`src/rtl/skid_buffer_n.sv`:
```
// skid_buffer_n
//
// Purpose:
//   Valid/ready skid buffer placed directly in front of an enabled N-bit
//   stage register. It turns a producer valid/ready stream into a
//   registered data word (out_data) and a valid flag (out_valid). The
//   downstream stage uses these as its d_in / enable pair.
//   in_ready comes only from internal state (and reset), so the ready
//   path is broken. The buffer still sustains one beat per cycle.
//
// Ports:
//   clock        in   rising-edge master clock
//   reset        in   synchronous, active-high; highest priority
//   flush        in   synchronous flush; discards every held beat
//   in_valid     in   producer has a beat on in_data
//   in_ready     out  buffer can accept a beat this cycle
//   in_data      in   [N-1:0] producer data
//   out_valid    out  out_data holds a valid beat
//   out_ready    in   consumer takes out_data this cycle
//   out_data     out  [N-1:0] registered output data (main register)
//   stall_count  out  [STALL_CNT_W-1:0] saturating count of cycles with
//                     out_valid=1 and out_ready=0
//                     (present only when SKID_STALL_CNT_EN is defined)
//
// Configuration macro:
//   SKID_STALL_CNT_EN -- adds the stall_count port and its counter.

module skid_buffer_n #(
    parameter int N           = 8,
    parameter int STALL_CNT_W = 16
) (
    input  logic                   clock,
    input  logic                   reset,
    input  logic                   flush,
    input  logic                   in_valid,
    output logic                   in_ready,
    input  logic [N-1:0]           in_data,
    output logic                   out_valid,
    input  logic                   out_ready,
    output logic [N-1:0]           out_data
`ifdef SKID_STALL_CNT_EN
    ,
    output logic [STALL_CNT_W-1:0] stall_count
`endif
);

    typedef enum logic [1:0] {
        EMPTY = 2'd0,
        BUSY  = 2'd1,
        FULL  = 2'd2
    } state_t;

    state_t         state_q;
    state_t         state_d;
    logic [N-1:0]   main_q;
    logic [N-1:0]   main_d;
    logic [N-1:0]   skid_q;
    logic [N-1:0]   skid_d;
    logic           in_fire;
    logic           out_fire;

    // Outputs depend only on registers. The one exception is in_ready,
    // which is also forced low while reset is high.
    assign out_valid = (state_q != EMPTY);
    assign in_ready  = (state_q != FULL) && !reset;
    assign out_data  = main_q;

    assign in_fire   = in_valid && in_ready;
    assign out_fire  = out_valid && out_ready;

    // Next-state and data-load logic.
    // Flush overrides every transfer. An out_fire in the same cycle as a
    // flush has already been taken by the consumer, so nothing more is
    // needed for it here.
    always_comb begin
        state_d = state_q;
        main_d  = main_q;
        skid_d  = skid_q;
        if (flush) begin
            state_d = EMPTY;
            main_d  = '0;
            skid_d  = '0;
        end else begin
            case (state_q)
                EMPTY: begin
                    if (in_fire) begin
                        state_d = BUSY;
                        main_d  = in_data;
                    end
                end
                BUSY: begin
                    if (in_fire && out_fire) begin
                        main_d  = in_data;
                    end else if (in_fire) begin
                        // Consumer stalled: park the new beat behind main.
                        state_d = FULL;
                        skid_d  = in_data;
                    end else if (out_fire) begin
                        state_d = EMPTY;
                    end
                end
                FULL: begin
                    // in_ready is low in FULL, so only a drain can happen.
                    if (out_fire) begin
                        state_d = BUSY;
                        main_d  = skid_q;
                    end
                end
                default: begin
                    state_d = EMPTY;
                    main_d  = '0;
                    skid_d  = '0;
                end
            endcase
        end
    end

    // State and data registers with synchronous reset.
    always_ff @(posedge clock) begin
        if (reset) begin
            state_q <= EMPTY;
            main_q  <= '0;
            skid_q  <= '0;
        end else begin
            state_q <= state_d;
            main_q  <= main_d;
            skid_q  <= skid_d;
        end
    end

`ifdef SKID_STALL_CNT_EN
    // Saturating count of cycles in which a valid beat waits on the
    // consumer. Reset and flush both clear it.
    always_ff @(posedge clock) begin
        if (reset || flush) begin
            stall_count <= '0;
        end else if (out_valid && !out_ready && (stall_count != '1)) begin
            stall_count <= stall_count + STALL_CNT_W'(1);
        end
    end
`else
    // The counter width has no use without the stall counter.
    logic [STALL_CNT_W-1:0] unused_stall_cnt;
    assign unused_stall_cnt = '0;
`endif

endmodule

```
`config.mk`:
```
export PLATFORM = asap7
export DESIGN_NAME = skid_buffer_n
export DESIGN_NICKNAME = d
export VERILOG_FILES = /design/src/rtl/skid_buffer_n.sv
export SDC_FILE = /design/constraint.sdc
export NUM_CORES = 1
export LEC_CHECK = 0
export ABC_AREA = 1
export BUFFER_PORTS_ARGS = -buffer_cell BUFx2_ASAP7_75t_R
export CAP_MARGIN = 20
export CORE_ASPECT_RATIO = 1.75
export CORE_MARGIN = 1.2
export CORE_UTILIZATION = 25
export CORNER = TC
export CTS_CLUSTER_SIZE = 12
export DETAILED_ROUTE_END_ITERATION = 10
export GPL_TIMING_DRIVEN = 1
export PLACE_DENSITY_LB_ADDON = 0.2
export SLEW_MARGIN = 40
export SYNTH_ARGS = -nofsm -noshare
export SYNTH_HDL_FRONTEND = slang
export SYNTH_SLANG_ARGS = --single-unit
```
`constraint.sdc`:
```
# times in ps, capacitances in fF
create_clock -name clock -period 280 [get_ports clock]
set_input_delay 14 -clock clock [delete_from_list [all_inputs] [get_ports clock]]
set_output_delay 14 -clock clock [all_outputs]
set_load 2 [all_outputs]
```
After elaboration in Yosys (flattened, before gate mapping)
Index checks and enable logic that the tools add are counted.

word-level totals
  RAM bits = 0
  bits of input ports = 13
  word-level logic and storage cells = 37
  register bits = 18
  memories kept = 0
  latch bits = 0
  ROM bits = 0
  output and inout bits = 10

cells by class
  muxes and demuxes = 12
  magnitude comparators = 0
  $mul = 0
  bitwise gates (word level) = 1
  equality and inequality tests = 9
  reductions and logical operators = 12
  shifts and indexed selects = 0
  div/mod/pow operators = 0
  add/sub/neg operators = 0

operator list
  operator                                                          count
  8-bit two-way mux                                                 4
  8-bit one-hot mux with 3 select lines                             1
  8-bit one-hot mux with 2 select lines                             1
  2-bit != test (second input constant)                             6
  2-bit two-way mux                                                 5
  2-bit one-hot mux with 3 select lines                             1
  3-bit AND reduction                                               2
  1-bit logical AND                                                 4
  4-bit AND reduction                                               1
  2-bit OR reduction                                                2
  3-bit != test (second input constant)                             1
  2-bit by 1-bit == test with 1-bit output (second input constant)  1
  2-bit == test (second input constant)                             1
  2-bit zero test                                                   1
  2-bit nonzero test                                                1
  1-bit zero test                                                   1
  1-bit inverter                                                    1

Longest topological paths before layout
Gate-level depths: netlist of run 1.

  word-level depth = 6
  depth in mapped cells = 8
  depth with buffers taken out = 7

Worst setup path after synthesis of run 1
Ideal clock, no wire load.

  kind = register to register
  from = reg state_q[0]
  to = reg main_q[0], in the netlist out_data[0]
  clock period less this slack = 228.7 ps
  arrival time = 208.3 ps
  setup slack = 51.3 ps
  required time = 259.6 ps
  setup time = 20.4 ps
  path buffers = 2
  cell stages (with the launch flop) = 9
  path through = DFFHQNx1 > BUFx12f > INVx8 > AND3x2 > NOR2x1 > NAND2x2 > BUFx12f > OAI21x1 > NOR2x2

between the ends
  longest elaborated chain between the ends = 6
  elaborated cells between the ends (all ways) = 14
  classes of those cells = eq/ne (6); mux (1); reduce/logical (7)

ends and longest elaborated chain
  what                           line  source
  start: declaration             53    state_t state_q;
  start signal: assignment       125   state_q <= state_d;
  2-bit != test                  65    assign in_ready = (state_q != FULL) && !reset;
  1-bit logical AND              65
  1-bit logical AND              68    assign in_fire = in_valid && in_ready;
  1-bit logical AND              92    if (in_fire && out_fire) begin
  2-bit != test (no line)        -
  3-bit AND reduction (no line)  -
  end signal: assignment         126   main_q <= main_d;
  end: declaration               55    logic [N-1:0] main_q;

Several ways; a longest one is shown, not always the timed one.
A chain may end at the register's enable or synchronous reset.

Worst setup path in the final report of run 1
  from = reg state_q[0]
  to = reg main_q[7], in the netlist out_data[7]

The elaborated chain is that of the path after synthesis.

==> results of run 1 <==
[worst min-delay path by stage]
stage                           from     endpoint  slack (ps)  cells past startpoint
after floorplan                reset     in_ready          39                      1
after global placement     skid_q[3]    skid_q[3]          62                      3
after detailed placement   skid_q[5]    skid_q[5]          63                      3
after CTS                 in_data[6]  out_data[6]           6                      4
after global routing      in_data[0]  out_data[0]           7                      4
final                     in_data[6]  out_data[6]           7                      4
[cells in the final DEF, fill, tap and decap left out, types with 4 or more instances in the layout]
master and n:
AND2x2 8, AOI21x1 9, INVx1 19, BUFx3 5
BUFx2 22, NAND2x1 4, NOR2x1 4, DFFHQNx1 18
OAI21x1 16, NOR2x2 11, AND3x1 8, NAND3x1 9
AO22x1 8
[metal layers]
| metal | GRT usage | vias up | wire, um |
|---|---|---|---|
| M1 | - | 490 | - |
| M2 | 0.0690 | 603 | 114 |
| M3 | 0.0886 | 43 | 184 |
| M4 | 0.00791 | 18 | 18 |
| M5 | 0.0242 | 0 | 19 |
| M6 | 0 | 0 | 0 |
| M7 | 0 | - | 0 |
[sequential cells by signal, indices dropped and copies added (netlist names)]
name and count:
state_q 2, out_data 8, skid_q 8
[synth_stat cells]
library cell / number
AOI21x1: 9
AND2x4: 2
OA211x2: 1
INVx4: 1
AND3x1: 8
AO22x1: 8
DFFHQNx1: 18
NOR2x1: 4
OAI21x1: 16
OA21x2: 1
INVx8: 1
INVx2: 2
BUFx2: 3
NAND3x1: 9
AND3x2: 1
BUFx12f: 3
NAND2x1: 4
NOR2x2: 11
AOI211x1: 2
NAND2x2: 2
AND4x2: 1
AND2x2: 8
INVx1: 19
[cells by family after synthesis]
family | count (synthesis)
simple gates | 50
flops | 18
compound gates | 37
buf+inv | 29
[area by class of cell]
class / count / area (sq um) / share of cell area
clock buffers: 4 / 0.423 / 0.0195
inverters: 23 / 1.18 / 0.0544
multi-input cells: 87 / 10.5 / 0.483
flip-flops and latches: 18 / 5.25 / 0.242
well taps: 80 / 2.33 / 0.107
repair buffers: 27 / 2.04 / 0.0940
[report_power, final]
part | internal [mW] | switching (mW) | total (mW)
Sequential | 0.0780 | 0.00132 | 0.0793
Clock | 0.0260 | 0.0253 | 0.0513
Combinational | 0.0138 | 0.0197 | 0.0335
Total | 0.118 | 0.0463 | 0.164
[critical path, delay by kind of cell (launching register included)]
family	cells	cell delay, ps
buf+inv	1	24
flops	1	86
simple gates	5	142
[metrics by stage]
stage,power (mW),area (sq um)
floorplan,0.111,17.9
detailed placement,0.116,21.3
finish,0.164,21.7
CTS,0.167,21.7
global placement,0.116,21.3
global route,0.170,21.7
==> results_dict.tcl, run 1 <==
set metrics [dict create \
    status "completed" \
    synth_cells 134 \
    layout.cells.non_filler 239 \
    coreArea_sq_um 68.2 \
    h-tree-depth 1 \
    cts_buffers 3 \
    synth_top_area_cell "DFFHQNx1" \
    syn2layout_area_growth_pct 21.2 \
    post_drt_wl_per_cell_um 1.41 \
    r2r_cells 6 \
    gr-total-overflow 0 \
    layout.nets 173 \
    cts_tree "done" \
    synth-xor-area-share 0 \
    rrSetupSlack_ps 22 \
    fin_skew_ps 2.42 \
    timing.hold.ws_ps 6.71 \
    n_antenna_cell 0 \
    final-max-slew-violation-count 0 \
    cts-resized-gates 0 \
    dr.pass1.iters 2 \
    portBuffers 22 \
    ant_nets 0 \
    clk_latency_ps 52 \
    pin_count 23 \
    ys_ff_latch 18 \
    grt_pass1_vias 1202 \
    wl_um 337 \
    r2r_start "state_q[0]" \
    finalHoldViolCount 0 \
    yosys-top-cells-area "DFFHQNx1 29%, OAI21x1 10%, NOR2x2 9.0%" \
    startpoint "state_q[0]" \
    clk_pin_slew_ps 22 \
    drive_above_1_share 0.390 \
    finalSetupViolations 0 \
    yosys_warnings 1 \
    crit_end "out_data[7]" \
    fillers 339 \
    min_period_over_period 0.923 \
    grt_pass1_wl_um 577 \
    synthAdderAreaFrac 0 \
    required_ps 329 \
    critPathKind "reg -> reg" \
    cts_sinks 18 \
    synth-compound-area-share 0.253 \
    fmax_mhz 3870 \
    synth_area_per_cell_sq_um 0.134 \
    dp_slack_ps 21.1 \
    rsz0062_at_grt "no" \
    placed_cells 235 \
    maxCapViolations 0 \
    synth_seq_area_share 0.293 \
    rr_endpoint "out_data[7]" \
    synth.top_cell.area_share 0.293 \
    crit_path_top_delay_cell "DFFHQNx1" \
    syn_area_sq_um 17.9 \
    crit_chain "INVx8 -> AND3x2 -> NOR2x1 -> NAND2x2 -> AND2x2 -> NOR2x2" \
    ir_drop_uv 2150 \
    remaining_drc_errors 0 \
    ys_types 23 \
    postCtsSetupBuffers 0 \
    drt-initial-drc-count 6 \
    setup_slack_ps 21.6 \
    maxSlewHeadroom 0.666 \
    place_hpwl_um 275 \
    vias_per_cell 4.83 \
    rows 40 \
    grt_usage 0.0392 \
    clockBufferDepth 2 \
    vias 1154 \
    tightest_slew_ps 107 \
    synth.net_count 147 \
    grt_start_max_net_pins 17 \
    p_per_area_nw_per_um2 7560 \
    yosys.area_share.simple 0.332 \
    synth_comb_area_leader "simple AND/OR/NAND/NOR gates" \
    dieArea_sq_um 120 \
    slowest_delay_ps 86 \
    holdBufCountCts 0 \
    path_max_fanout 16 \
    min_path_type "in -> reg" \
    gp_congestion 0.477 \
    layout_min_cycle_time_ps 258 \
    finalSetupTns_ps 0 \
    die_h_um 13.6 \
    startpoint_type "register" \
    crit_arrival_ps 307 \
    critPathCaptureType "register" \
    cts-root-buf "BUFx4" \
    leakage_nw 16.9 \
    initial_core_util 0.263 \
    finish.utilization 0.318 \
    die_x_um 8.80 \
]
Power figures use the tool's default switching activity.
==> inputs of run 2 (changes only) <==
Settings changed: CORE_ASPECT_RATIO 1.75 to not set.
Clock period 280 ps to 315 ps, I/O delays scaled along.
==> results_dict.tcl, run 2 (synthesis results as in run 1) <==
set metrics [dict create \
    holdBufCountCts 0 \
    grt_usage 0.0353 \
    placed_cells 214 \
    dp_slack_ps 67.0 \
    finish.utilization 0.305 \
    fillers 344 \
    n_antenna_cell 0 \
    clk_pin_slew_ps 32 \
    cts-root-buf "BUFx2" \
    cts_buffers 3 \
    clockBufferDepth 2 \
    place_hpwl_um 269 \
    grt_start_max_net_pins 20 \
    remaining_drc_errors 0 \
    seq_area_sq_um 5.25 \
    pin_count 23 \
    ir_drop_uv 1390 \
    setup_slack_ps 69.3 \
    wl_um 322 \
    drt-initial-drc-count 31 \
    clk_latency_ps 46 \
    dieArea_sq_um 118 \
    h-tree-depth 1 \
    syn2layout_area_growth_pct 16.3 \
    rows 30 \
    min_period_over_period 0.780 \
    timing.hold.ws_ps 12.8 \
    maxSlewHeadroom 0.620 \
    die_h_um 10.9 \
    layout.nets 172 \
    min_path_type "in -> reg" \
    multi_input_area_sq_um 10.5 \
    grt_pass1_wl_um 543 \
    fin_skew_ps 4.30 \
    dr.pass1.iters 2 \
    required_ps 348 \
    rsz0062_at_grt "no" \
    maxCapViolations 0 \
    crit_arrival_ps 278 \
    initial_core_util 0.263 \
    finalSetupViolations 0 \
    final_cell_mix "25 x BUFx2, 19 x INVx1, 18 x DFFHQNx1" \
    finalSetupTns_ps 0 \
    cts_tree "done" \
    layout_min_cycle_time_ps 246 \
    status "completed" \
    coreArea_sq_um 68.2 \
    postCtsSetupBuffers 0 \
    die_x_um 10.9 \
    post_drt_wl_per_cell_um 1.48 \
    fmax_mhz 4070 \
    path_max_fanout 19 \
    drive_above_1_share 0.382 \
    leakage_nw 16.5 \
    place_area_sq_um 20.6 \
    grt_pass1_vias 1129 \
    critPathKind "reg -> reg" \
    final-max-slew-violation-count 0 \
    final_area_sq_um 20.8 \
    gp_congestion 0.498 \
    tightest_slew_ps 122 \
    ant_nets 0 \
    p_per_area_nw_per_um2 6280 \
    vias_per_cell 5.29 \
    critPathCaptureType "register" \
    portBuffers 22 \
    cts-resized-gates 0 \
    vias 1148 \
    layout.cells.non_filler 217 \
    finalHoldViolCount 0 \
    finalPower_uw 131 \
    gr-total-overflow 0 \
    cts_sinks 18 \
    startpoint_type "register" \
    final_common_cell "BUFx2" \
]
## run 2: layout make-up
type / count / share of cell area
multi-input combinational: 87 / 0.503
sequential: 18 / 0.252
timing repair buffer: 26 / 0.0938
tap: 60 / 0.0840
inverter: 23 / 0.0567
clock buffer: 3 / 0.0105
## run 2: path summary, 6_finish.rpt
check                end       start  slack, ps  depth (start not counted)
min            skid_q[4]  in_data[4]         13                          4
min reg2reg    skid_q[4]   skid_q[4]         62                          3
max reg2reg  out_data[4]  state_q[1]         69                          6
max          out_data[4]  state_q[1]         69                          6
## run 2: report_power, final
| part | internal (mW) | leakage (nW) | switching, mW | total [mW] |
|---|---|---|---|---|
| sequential | 0.0692 | 3.96 | 0.000811 | 0.0700 |
| combinational | 0.0123 | 12.3 | 0.0178 | 0.0301 |
| clock | 0.00997 | 0.205 | 0.0207 | 0.0307 |
## run 2: routing by layer
| layer | vias to the layer above | share of wire | routed length [um] | GRT usage |
|---|---|---|---|---|
| M6 | 0 | 0 | 0 | 0 |
| M7 | - | 0 | 0 | 0 |
| M4 | 14 | 0.059 | 19 | 0.0163 |
| M1 | 487 | - | - | - |
| M3 | 40 | 0.49 | 157 | 0.0690 |
| M2 | 607 | 0.41 | 132 | 0.0747 |
| M5 | 0 | 0.043 | 14 | 0.0117 |
## run 2: critical path: stages, from the launching register on
cell	delay [ps]
DFFHQNx1	63
BUFx3	36
AND3x2	35
NOR2x1	17
NAND2x2	42
OAI21x1	25
NOR2x2	13
